--- src/rtl/multicycle_sequencer.sv ---
// Multicycle MIPS control sequencer: FETCH/DECODE/EXEC/MEM/WB state machine with a memory watchdog.
// Define MULTICYCLE_PERF_CNT_EN to add the cycle_cnt/instr_cnt performance counters.
module multicycle_sequencer #(
    parameter int MEM_TIMEOUT = 16,
    parameter int CNT_W       = 32
) (
    input  logic       clk,
    input  logic       rst,
    input  logic       run,
    input  logic [3:0] opcode,
    input  logic       zero,
    input  logic       mem_ready,
    output logic       mem_req,
    output logic       mem_we,
    output logic       iord,
    output logic       ir_write,
    output logic       pc_write,
    output logic       pc_write_cond,
    output logic [1:0] pc_src,
    output logic       reg_write,
    output logic       reg_dst,
    output logic       memtoreg,
    output logic       alusrc_a,
    output logic [1:0] alusrc_b,
    output logic [2:0] aluop,
    output logic       busy,
    output logic       halted,
    output logic       err
`ifdef MULTICYCLE_PERF_CNT_EN
    ,
    output logic [CNT_W-1:0] cycle_cnt,
    output logic [CNT_W-1:0] instr_cnt
`endif
);

    typedef enum logic [2:0] {IDLE, FETCH, DECODE, EXEC, MEM, WB, HALTED, ERR} state_e;

    localparam logic [3:0] OP_R    = 4'd0;
    localparam logic [3:0] OP_ADDI = 4'd1;
    localparam logic [3:0] OP_LW   = 4'd2;
    localparam logic [3:0] OP_SW   = 4'd3;
    localparam logic [3:0] OP_BEQ  = 4'd4;
    localparam logic [3:0] OP_JMP  = 4'd5;
    localparam logic [3:0] OP_HALT = 4'd6;

    localparam int              WD_W    = (MEM_TIMEOUT > 1) ? $clog2(MEM_TIMEOUT + 1) : 1;
    localparam logic [WD_W-1:0] WD_LAST = WD_W'(MEM_TIMEOUT - 1);

    state_e          state_r, state_s;
    logic [3:0]      op_r, op_s;
    logic [WD_W-1:0] wait_r, wait_s;
    logic            timeout_s;

    logic       mem_req_s, mem_we_s, iord_s, reg_dst_s, memtoreg_s, alusrc_a_s;
    logic [1:0] pc_src_s, alusrc_b_s;
    logic [2:0] aluop_s;
    logic       busy_s, halted_s, err_s;
    logic       pc_write_exec_s, pc_write_cond_s, reg_write_s;
    logic       pc_write_exec_r, pc_write_cond_r, reg_write_r;

    // The zero flag is consumed by the datapath through pc_write_cond, not by the sequencer.
    logic unused_zero_s;
    assign unused_zero_s = zero;

    assign timeout_s = (MEM_TIMEOUT != 0) && (wait_r == WD_LAST);

    // Next state, opcode latch and watchdog count; the count is zero outside outstanding waits
    always_comb begin
        state_s = state_r;
        op_s    = op_r;
        wait_s  = '0;
        case (state_r)
            IDLE, HALTED: begin
                if (run) state_s = FETCH;
                else     state_s = state_r;
            end
            FETCH, MEM: begin
                if (mem_ready) begin
                    if (state_r == FETCH)    state_s = DECODE;
                    else if (op_r == OP_LW)  state_s = WB;
                    else                     state_s = FETCH;
                end else if (timeout_s) begin
                    state_s = ERR;
                end else begin
                    wait_s = wait_r + WD_W'(1);
                end
            end
            DECODE: begin
                op_s = opcode;
                if (opcode == OP_HALT) state_s = HALTED;
                else                   state_s = EXEC;
            end
            EXEC: begin
                case (op_r)
                    OP_R, OP_ADDI: state_s = WB;
                    OP_LW, OP_SW:  state_s = MEM;
                    default:       state_s = FETCH;
                endcase
            end
            WB:      state_s = FETCH;
            ERR:     state_s = ERR;
            default: state_s = IDLE;
        endcase
    end

    // Moore output decode of the state being entered, so the outputs can be registered
    always_comb begin
        mem_req_s       = 1'b0;
        mem_we_s        = 1'b0;
        iord_s          = 1'b0;
        pc_src_s        = 2'b00;
        reg_dst_s       = 1'b0;
        memtoreg_s      = 1'b0;
        alusrc_a_s      = 1'b0;
        alusrc_b_s      = 2'b00;
        aluop_s         = 3'b000;
        busy_s          = 1'b0;
        halted_s        = 1'b0;
        err_s           = 1'b0;
        pc_write_exec_s = 1'b0;
        pc_write_cond_s = 1'b0;
        reg_write_s     = 1'b0;
        case (state_s)
            FETCH: begin
                mem_req_s  = 1'b1;
                alusrc_b_s = 2'b01;
                busy_s     = 1'b1;
            end
            DECODE: begin
                alusrc_b_s = 2'b10;
                busy_s     = 1'b1;
            end
            EXEC: begin
                busy_s = 1'b1;
                case (op_s)
                    OP_R: begin
                        alusrc_a_s = 1'b1;
                        aluop_s    = 3'b010;
                    end
                    OP_ADDI, OP_LW, OP_SW: begin
                        alusrc_a_s = 1'b1;
                        alusrc_b_s = 2'b10;
                    end
                    OP_BEQ: begin
                        alusrc_a_s      = 1'b1;
                        aluop_s         = 3'b001;
                        pc_write_cond_s = 1'b1;
                        pc_src_s        = 2'b01;
                    end
                    OP_JMP: begin
                        pc_write_exec_s = 1'b1;
                        pc_src_s        = 2'b10;
                    end
                    default: busy_s = 1'b1;
                endcase
            end
            MEM: begin
                mem_req_s = 1'b1;
                iord_s    = 1'b1;
                mem_we_s  = (op_s == OP_SW);
                busy_s    = 1'b1;
            end
            WB: begin
                reg_write_s = 1'b1;
                reg_dst_s   = (op_s == OP_R);
                memtoreg_s  = (op_s == OP_LW);
                busy_s      = 1'b1;
            end
            HALTED:  halted_s = 1'b1;
            ERR: begin
                halted_s = 1'b1;
                err_s    = 1'b1;
            end
            default: busy_s = 1'b0;
        endcase
    end

    // Sequencer state, latched opcode, watchdog and registered outputs
    always_ff @(posedge clk) begin
        if (rst) begin
            state_r         <= IDLE;
            op_r            <= 4'd0;
            wait_r          <= '0;
            mem_req         <= 1'b0;
            mem_we          <= 1'b0;
            iord            <= 1'b0;
            pc_src          <= 2'b00;
            reg_dst         <= 1'b0;
            memtoreg        <= 1'b0;
            alusrc_a        <= 1'b0;
            alusrc_b        <= 2'b00;
            aluop           <= 3'b000;
            busy            <= 1'b0;
            halted          <= 1'b0;
            err             <= 1'b0;
            pc_write_exec_r <= 1'b0;
            pc_write_cond_r <= 1'b0;
            reg_write_r     <= 1'b0;
        end else begin
            state_r         <= state_s;
            op_r            <= op_s;
            wait_r          <= wait_s;
            mem_req         <= mem_req_s;
            mem_we          <= mem_we_s;
            iord            <= iord_s;
            pc_src          <= pc_src_s;
            reg_dst         <= reg_dst_s;
            memtoreg        <= memtoreg_s;
            alusrc_a        <= alusrc_a_s;
            alusrc_b        <= alusrc_b_s;
            aluop           <= aluop_s;
            busy            <= busy_s;
            halted          <= halted_s;
            err             <= err_s;
            pc_write_exec_r <= pc_write_exec_s;
            pc_write_cond_r <= pc_write_cond_s;
            reg_write_r     <= reg_write_s;
        end
    end

    // IR/PC load must coincide with the mem_ready cycle; all strobes are suppressed while rst is high.
    assign ir_write      = (state_r == FETCH) && mem_ready && !rst;
    assign pc_write      = (ir_write || pc_write_exec_r) && !rst;
    assign pc_write_cond = pc_write_cond_r && !rst;
    assign reg_write     = reg_write_r && !rst;

`ifdef MULTICYCLE_PERF_CNT_EN
    logic instr_done_s;

    assign instr_done_s = ((state_s == FETCH) && ((state_r == EXEC) || (state_r == MEM) || (state_r == WB)))
                       || ((state_r == DECODE) && (state_s == HALTED));

    // Busy-cycle and retired-instruction counters, wrapping at 2^CNT_W
    always_ff @(posedge clk) begin
        if (rst) begin
            cycle_cnt <= '0;
            instr_cnt <= '0;
        end else begin
            if (busy) cycle_cnt <= cycle_cnt + CNT_W'(1);
            else      cycle_cnt <= cycle_cnt;
            if (instr_done_s) instr_cnt <= instr_cnt + CNT_W'(1);
            else              instr_cnt <= instr_cnt;
        end
    end
`else
    localparam int unused_cnt_w = CNT_W;
`endif

endmodule

--- config.mk ---
export PLATFORM = asap7
export DESIGN_NAME = multicycle_sequencer
export DESIGN_NICKNAME = d
export VERILOG_FILES = /design/src/rtl/multicycle_sequencer.sv
export SDC_FILE = /design/constraint.sdc
export NUM_CORES = 1
export LEC_CHECK = 0
export BUFFER_PORTS_ARGS = -buffer_cell BUFx4_ASAP7_75t_R
export CORE_UTILIZATION = 50
export CORNER = WC
export DETAILED_ROUTE_END_ITERATION = 7
export PLACE_DENSITY = 0.82
export SYNTH_ARGS = -nofsm -noshare
export SYNTH_HDL_FRONTEND = slang
export SYNTH_SLANG_ARGS = --single-unit
--- constraint.sdc ---
# times in ps, capacitances in fF
create_clock -name clk -period 500 [get_ports clk]
set_input_delay 75 -clock clk [delete_from_list [all_inputs] [get_ports clk]]
set_output_delay 75 -clock clk [all_outputs]
set_load 10 [all_outputs]
==> out/results.ini, run 1 <==
[min_path]
hold_path_depth = 2
min_path_type = primary input to register
hp-start = rst
whs_endpoint = op_r[3]$_SDFF_PP0_

[clocking]
cts_resized = 0
clockRootBuffer = BUFx2
cts_buffer_depth = 2
holdBufCountCts = 0
clkSinkCount = 30
h-tree-depth = 2
cts_buffers = 5
postCtsSetupRepairBufs = 0
cts_tree = built
clk_pin_slew_ps = 44
clk_latency_ps = 74

[worst_setup_path]
worst_r2r_endpoint = reg_dst$_SDFF_PP0_
critical_path.max_stage_delay_ps = 91
worst-r2r-cell-count = 6
cp_num_buf_inv = 0
crit_type = register to register
crit_path_max_fanout = 8
r2r_setup_slack_ps = 25
critPathSlowestCell = DFFHQNx1
worstPathArrival_ps = 528
rr_startpoint = wait_r[3]$_SDFF_PP0_
path_cells = OR4x2 > OR2x2 > OR5x1 > OA211x2 > AOI21x1 > AND4x2
path_delay_family = simple AND/OR/NAND/NOR gates
end_kind = register
worstPathRequired_ps = 553
startpoint_type = register

[route]
drt_iter0_drc = 10
via_count = 1426
viasPerCell = 5.87
firstDrtPassIters = 2
wl_um = 331
drc = 0
drtAntennaViolNets = 0
wl_per_cell_um = 1.36

[finish]
n_fill_cell = 203
multi_input_area_um2 = 9.46
layout_commonest_cell = INVx1
seq_area_um2 = 8.75
finalInstanceArea_um2 = 25.0
layout-drive-gt1-share = 0.381
stdcell_count = 243
final_nets = 205
syn2layout_area_growth_pct = 21.9
antennaDiodeCount = 0
final_cell_mix = INVx1 (31), DFFHQNx1 (30), BUFx4 (26)

[outcome]
outcome = finished, final reports clean

[synthesis]
synth-seq-area-share = 0.427
syn_avg_cell_area_um2 = 0.123
syn_area_um2 = 20.5
syn_inst = 166
synth_comb_area_leader = simple AND/OR/NAND/NOR gates
yosys.area_share.simple = 0.289
synthAdderAreaFrac = 0
ys_types = 27
synthXorXnorAreaFrac = 0.0235
ys_ff_latch = 30
ys.warnings.count = 1
syn_nets = 175
synth_compound_area_frac = 0.149

[placement]
port_buffers = 26
dp.cells = 235
post_dp_cell_area_um2 = 24.1
place_hpwl_um = 267
gp_congestion = 0.490

[power]
combPwrFrac = 0.490
power_uw = 234
power_switching_uw = 91.3
ir_drop_mv = 2.92
p_sw_frac = 0.391
clock_power_share = 0.172
leakagePower_uw = 0.335
p_int_uw = 142
p_seq_frac = 0.337
power_density_mw_per_mm2 = 9360

[sta]
max_slew_margin = 0.668
worst_pin_slew_ps = 106
period_minus_slack_ps = 475
final_max_slew_viol_count = 0
tns_ps = 0
skew_ps = 7.93
setup_viol = 0
min_period_over_period = 0.950
rsz0062_at_grt = false
hold_viol_final = 0
fmax_ghz = 2.11

[job]
maxCapViolations = 0

[grt]
track_usage = 0.0643
grt_pass1_wl_um = 568
grt_pass1_vias = 1365
overflow = 0
grt_max_degree = 12

[die]
initial_core_util = 0.518
row_count = 23
core_region_area_um2 = 39.6
die_h_um = 8.40
die_x_um = 8.40
die-area_um2 = 70.6
ios = 29

==> cell usage after synthesis (all sizes together) <==
library cell,count,area (um2)
INV,31,1.36
DFFHQN,30,8.75
AND2,16,1.40
AND3,15,1.31
BUF,10,0.875
NAND2,7,0.612
OAI21,7,0.816
AND4,6,0.627
NOR2,6,0.525
OA211,6,0.700
AO21,4,0.350
AOI21,4,0.467
OA21,4,0.408
OR3,4,0.350
AND5,3,0.350
OR4,3,0.321
OR2,2,0.175
OR5,2,0.248
XOR2,2,0.321
AO221,1,0.146
AOI211,1,0.175
TIELO,1,0.0437
XNOR2,1,0.160
==> sequential cells by signal, summed over array words and instances, names as in the netlist, 2 cells and up <==
name and cells:
wait_r 5, aluop 2, state_r 3, alusrc_b 2, pc_src 2, op_r 4
==> cells by family after synthesis <==
family | after synthesis
other | 1
and+or+nand+nor | 64
xor gates and xnor gates | 3
DFF | 30
AOI/OAI and AO/OA | 27
buffers and inverters | 41
==> power by group through the flow <==
stage               sequential, uW  clock, uW  combinational [uW]
global placement              81.2          0                 113
finish                        78.8       40.3                 115
detailed placement            81.4          0                 114
global route                  79.2       43.1                 119
floorplan                     80.0          0                99.8
CTS                           78.8       41.0                 114
==> stage by stage <==
stage / utilization / hold slack [ps] / setup slack [ps]
after global placement: 0.610 / 97.6 / 35.2
final: 0.631 / 32.9 / 25.0
after detailed placement: 0.610 / 97.2 / 30.4
after CTS: 0.631 / 30.8 / 24.3
after global routing: 0.631 / 25.1 / 17.6
after floorplan: - / 77.9 / 7.23
==> per-layer routing <==
layer,vias up,wire length (um),GRT usage
M1,602,-,-
M2,727,120,0.130
M3,82,158,0.128
M4,15,40,0.0330
M5,0,11,0.0252
M6,0,0,0
M7,-,0,0
==> how the worst max path moves through the flow <==
stage / start / to / slack, ps / cells after the start
finish: wait_r[3]$_SDFF_PP0_ / reg_dst$_SDFF_PP0_ / 25 / 6
detailed placement: wait_r[3]$_SDFF_PP0_ / reg_dst$_SDFF_PP0_ / 30 / 6
global route: wait_r[3]$_SDFF_PP0_ / reg_dst$_SDFF_PP0_ / 18 / 6
global placement: wait_r[3]$_SDFF_PP0_ / reg_dst$_SDFF_PP0_ / 35 / 6
floorplan: wait_r[0]$_SDFF_PP0_ / reg_dst$_SDFF_PP0_ / 7 / 7
CTS: wait_r[3]$_SDFF_PP0_ / reg_dst$_SDFF_PP0_ / 24 / 6
==> worst reg2reg max path: cells and delay by family (launching register included) <==
kind | cells | stage delay [ps]
compound gates | 2 | 118
simple gates | 4 | 245
flops | 1 | 91
==> cell type report <==
class	instances	share of cell area
tie	1	0.00175
tap	46	0.0537
clock inverter	1	0.00292
timing repair buffer	33	0.127
multi-input combinational	94	0.379
inverter	31	0.0543
sequential	30	0.350
clock buffer	7	0.0309
(Power assumes the default switching activity.)
==> run 2, diff against run 1 <==
CELL_PAD_IN_SITES_DETAIL_PLACEMENT = 1   (was not set)
CELL_PAD_IN_SITES_GLOBAL_PLACEMENT = 1   (was not set)
CORE_UTILIZATION = 39   (was 50)
==> out/results.ini, run 2 (synthesis gave the netlist of run 1 again) <==
[placement]
place_hpwl_um = 306  ; +15%
post_dp_cell_area_um2 = 24.3  ; +0.66%
gp_congestion = 0.484  ; -1.2%
port_buffers = 26  ; unchanged

[die]
die_h_um = 9.25  ; +10%
die_x_um = 9.25  ; +10%
core_region_area_um2 = 50.4  ; +27%
die-area_um2 = 85.5  ; +21%
row_count = 26  ; +13%
ios = 29  ; unchanged
initial_core_util = 0.406  ; -0.111

[worst_setup_path]
worst_r2r_endpoint = reg_dst$_SDFF_PP0_
r2r_setup_slack_ps = 18  ; -7 ps
worstPathArrival_ps = 534  ; +6 ps
startpoint_type = register
crit_type = register to register
rr_startpoint = wait_r[3]$_SDFF_PP0_
end_kind = register
worst-r2r-cell-count = 6  ; unchanged
crit_start = wait_r[3]$_SDFF_PP0_
crit_path_max_fanout = 8  ; unchanged
worstPathRequired_ps = 552  ; about the same
crit_path_end = reg_dst$_SDFF_PP0_

[job]
maxCapViolations = 0  ; unchanged

[grt]
overflow = 0  ; unchanged
track_usage = 0.0565  ; -0.00783
grt_pass1_wl_um = 619  ; +9.0%
grt_max_degree = 12  ; unchanged
grt_pass1_vias = 1441  ; +5.6%

[finish]
multi_input_area_um2 = 9.46  ; unchanged
final_nets = 205  ; unchanged
top_register = wait_r
layout-drive-gt1-share = 0.381  ; unchanged
syn2layout_area_growth_pct = 22.3
seq_area_um2 = 8.75  ; unchanged
antennaDiodeCount = 0  ; unchanged
n_fill_cell = 362  ; +78%
finalInstanceArea_um2 = 25.0  ; +0.29%
largest_reg_flops = 5  ; unchanged
final_cell_mix = INVx1 (31), DFFHQNx1 (30), BUFx4 (26)
layout_commonest_cell = INVx1
largestRegisters = wait_r: 5 flops, op_r: 4 flops, state_r: 3 flops

[clocking]
clkSinkCount = 30  ; unchanged
postCtsSetupRepairBufs = 0  ; unchanged
clk_pin_slew_ps = 47  ; +3 ps
cts_resized = 0  ; unchanged
clk_latency_ps = 76  ; +2 ps
h-tree-depth = 2  ; unchanged
cts_buffer_depth = 2  ; unchanged
holdBufCountCts = 0  ; unchanged
clockRootBuffer = BUFx2
cts_buffers = 5  ; unchanged
cts_tree = built

[min_path]
min_path_type = primary input to register
hold_path_depth = 2  ; unchanged

[sta]
rsz0062_at_grt = false
setup_viol = 0  ; unchanged
max_slew_margin = 0.667  ; -0.000765
min_period_over_period = 0.963  ; +0.0132
period_minus_slack_ps = 482  ; +6.61 ps
worst_pin_slew_ps = 106  ; +0.245 ps
hold_viol_final = 0  ; unchanged
tns_ps = 0  ; unchanged
skew_ps = 8.85  ; +0.918 ps
final_max_slew_viol_count = 0  ; unchanged
fmax_ghz = 2.08  ; -1.4%

[power]
power_uw = 231  ; -1.1%
ir_drop_mv = 2.01  ; -31%
power_density_mw_per_mm2 = 9230  ; -1.4%
leakagePower_uw = 0.332  ; -0.88%

[route]
drt_iter0_drc = 28  ; +18
drc = 0  ; unchanged
wl_per_cell_um = 1.52  ; +12%
via_count = 1438  ; +0.84%
drtAntennaViolNets = 0  ; unchanged
firstDrtPassIters = 2  ; unchanged
viasPerCell = 5.78  ; -1.6%
wl_um = 379  ; +15%

[outcome]
outcome = finished, final reports clean

## run 2: changes by cell type in the layout (fill, tap and decap cells not counted)
| cell | change |
|---|---|
| BUFx2 | +2 |
| BUFx4f | +1 |
| INVx3 | -1 |
| BUFx3 | -1 |
| BUFx10 | -1 |
## run 2: worst min-delay path by stage
stage                          from                   end  slack (ps)
2_1_floorplan             opcode[2]   aluop[0]$_SDFF_PP0_          78
3_3_place_gp   wait_r[3]$_SDFF_PP0_  wait_r[3]$_SDFF_PP0_          98
3_5_place_dp   wait_r[3]$_SDFF_PP0_  wait_r[3]$_SDFF_PP0_         101
4_1_cts                         rst    op_r[3]$_SDFF_PP0_          35
5_1_grt                         rst    op_r[3]$_SDFF_PP0_          32
6_report                        rst    op_r[3]$_SDFF_PP0_          36
## run 2: worst max-delay path, cell delays in order, from the launching register on
cell and delay [ps]:
DFFHQNx1 95, OR4x2 76, OR2x2 39, OR5x1 72, OA211x2 75, AOI21x1 41, AND4x2 58
## run 2: per-layer routing
metal / global-route usage / wire length (um) / vias to the layer above
M2: 0.119 / 155 / 759
M1: - / - / 602
M5: 0.0266 / 16 / 0
M7: 0 / 0 / -
M4: 0.0189 / 17 / 17
M3: 0.111 / 189 / 60
M6: 0 / 0 / 0
## run 2: power breakdown
part | switching (uW) | leakage [uW] | total [uW] | internal, uW
clock | 18.3 | 0.0118 | 37.1 | 18.8
sequential | 5.44 | 0.0781 | 78.6 | 73.1
combinational | 68.3 | 0.242 | 115 | 46.9
total | 92.0 | 0.332 | 231 | 139
## run 2: layout make-up
class / instances / area share
repair buffers: 33 / 0.126
tie cells: 1 / 0.00175
inverters: 31 / 0.0541
clock buffers: 8 / 0.0303
well taps: 52 / 0.0605
flip-flops and latches: 30 / 0.349
multi-input cells: 94 / 0.378
## run 2: through the flow
| step | hold slack (ps) | util | cells | setup slack [ps] |
|---|---|---|---|---|
| after floorplan | 77.9 | - | 166 | 7.23 |
| after global placement | 98.5 | 0.482 | 241 | 33.6 |
| after detailed placement | 101 | 0.482 | 241 | 29.5 |
| after CTS | 35.2 | 0.497 | 249 | 19.0 |
| after global routing | 31.9 | 0.497 | 249 | 9.51 |
| final | 35.8 | 0.497 | 249 | 18.4 |
==> run 3, diff against run 2 <==
PLACE_DENSITY = 0.75   (was 0.82)
==> out/results.ini, run 3 (synthesis gave the netlist of run 1 again) <==
[outcome]
outcome = finished, final reports clean

[die]
core_region_area_um2 = 50.4  ; unchanged
die_h_um = 9.25  ; unchanged
die_x_um = 9.25  ; unchanged
row_count = 26  ; unchanged
die-area_um2 = 85.5  ; unchanged
initial_core_util = 0.406  ; unchanged
ios = 29  ; unchanged

[worst_setup_path]
worst-r2r-cell-count = 6  ; unchanged
startpoint_type = register
rr_startpoint = wait_r[3]$_SDFF_PP0_
worstPathArrival_ps = 405  ; -129 ps
crit_path_end = pc_write
crit_type = register to output pin
r2r_setup_slack_ps = 21  ; +3 ps
worst_r2r_endpoint = reg_dst$_SDFF_PP0_
worstPathRequired_ps = 425  ; -127 ps
end_kind = output pin
crit_path_max_fanout = 6  ; -2
crit_start = state_r[2]$_SDFF_PP0_

[route]
firstDrtPassIters = 3  ; +1
via_count = 1366  ; -5.0%
drc = 0  ; unchanged
wl_per_cell_um = 1.54  ; +1.3%
wl_um = 384  ; +1.3%
drtAntennaViolNets = 0  ; unchanged
drt_iter0_drc = 37  ; +32%
viasPerCell = 5.49  ; -5.0%

[finish]
largestRegisters = wait_r: 5 flops, op_r: 4 flops, state_r: 3 flops
final_nets = 205  ; unchanged
layout-drive-gt1-share = 0.381  ; unchanged
largest_reg_flops = 5  ; unchanged
syn2layout_area_growth_pct = 22.3  ; unchanged
multi_input_area_um2 = 9.46  ; unchanged
final_cell_mix = INVx1 (31), DFFHQNx1 (30), BUFx4 (26)
seq_area_um2 = 8.75  ; unchanged
n_fill_cell = 348  ; -3.9%
layout_commonest_cell = INVx1
top_register = wait_r
antennaDiodeCount = 0  ; unchanged

[clocking]
cts_resized = 0  ; unchanged
clockRootBuffer = BUFx2
clk_latency_ps = 74  ; -2 ps
cts_buffers = 5  ; unchanged
clkSinkCount = 30  ; unchanged
cts_buffer_depth = 2  ; unchanged
cts_tree = built
clk_pin_slew_ps = 46  ; about the same
postCtsSetupRepairBufs = 0  ; unchanged
holdBufCountCts = 0  ; unchanged
h-tree-depth = 2  ; unchanged

[power]
combPwrFrac = 0.496  ; -0.003
leakagePower_uw = 0.332  ; unchanged
power_switching_uw = 92.4  ; +0.41%
p_seq_frac = 0.342  ; +0.002
p_sw_frac = 0.399  ; +0.000940
p_int_uw = 139  ; about the same
power_density_mw_per_mm2 = 9240  ; +0.17%
ir_drop_mv = 1.73  ; -14%
clock_power_share = 0.162  ; +0.002

[sta]
holdWs_ps = 30.6  ; -5.25 ps
tns_ps = 0  ; unchanged
fmax_ghz = 2.08  ; +0.31%
worst_pin_slew_ps = 111  ; +4.05 ps
max_slew_margin = 0.655  ; -0.0126
period_minus_slack_ps = 480  ; -1.47 ps
min_period_over_period = 0.960  ; -0.00294
setup_viol = 0  ; unchanged
final_max_slew_viol_count = 0  ; unchanged
rsz0062_at_grt = false
hold_viol_final = 0  ; unchanged
skew_ps = 7.90  ; -0.950 ps

[grt]
overflow = 0  ; unchanged
track_usage = 0.0606  ; +0.00409
grt_pass1_vias = 1461  ; +1.4%
grt.busiest_layer = M2
grt_use_m3 = 0.120  ; +0.00983
grt_max_degree = 12  ; unchanged
grtUsagem2 = 0.128  ; +0.00819
use_m4 = 0.0231  ; +0.00425
grt_pass1_wl_um = 669  ; +8.1%

[job]
maxCapViolations = 0  ; unchanged

[placement]
place_hpwl_um = 311  ; +1.7%
gp_congestion = 0.544  ; +12%
port_buffers = 26  ; unchanged

[min_path]
min_path_type = primary input to register

## run 3: cell counts in the layout (fill, tap and decap cells not counted)
Identical to the previous run, type by type.
## run 3: worst min-delay path by stage
stage,startpoint,end,slack (ps),cells past startpoint
4_1_cts,rst,op_r[2]$_SDFF_PP0_,30,2
3_5_place_dp,wait_r[3]$_SDFF_PP0_,wait_r[3]$_SDFF_PP0_,102,2
5_1_grt,rst,op_r[2]$_SDFF_PP0_,27,2
2_1_floorplan,opcode[2],aluop[0]$_SDFF_PP0_,78,1
3_3_place_gp,wait_r[3]$_SDFF_PP0_,wait_r[3]$_SDFF_PP0_,97,2
6_report,rst,op_r[2]$_SDFF_PP0_,31,2
## run 3: worst max-delay path, stage by stage (launching register included)
cell	delay (ps)
DFFHQNx1	113
BUFx2	56
AND4x1	68
OA21x2	42
BUFx4	51
## run 3: metal layers
layer,part of all wire,wire (um),vias to the layer above
M1,-,-,602
M2,0.40,153,691
M3,0.50,192,52
M4,0.063,24,21
M5,0.039,15,0
M6,0,0,0
M7,0,0,-
## run 3: through the flow
stage	instance area (um2)	total power (uW)	setup WS, ps	utilization	cells
floorplan	20.5	180	7.23	-	166
global placement	24.3	195	30.0	0.482	241
detailed placement	24.3	197	26.9	0.482	241
CTS	25.0	233	19.9	0.497	249
global route	25.0	240	0.946	0.497	249
finish	25.0	232	19.9	0.497	249
## run 3: area by class of cell
type / instances / area share
tie cells: 1 / 0.00175
inverters: 31 / 0.0541
flip-flops and latches: 30 / 0.349
clock buffers: 8 / 0.0303
repair buffers: 33 / 0.126
multi-input cells: 94 / 0.378
well taps: 52 / 0.0605
## run 3: power groups by stage
stage          logic, uW  registers (uW)  clock network (uW)
2_1_floorplan       99.8            80.0                   0
3_3_place_gp         114            81.7                   0
3_5_place_dp         115            81.7                   0
4_1_cts              116            79.3                37.7
5_1_grt              120            79.9                39.7
6_report             115            79.3                37.5
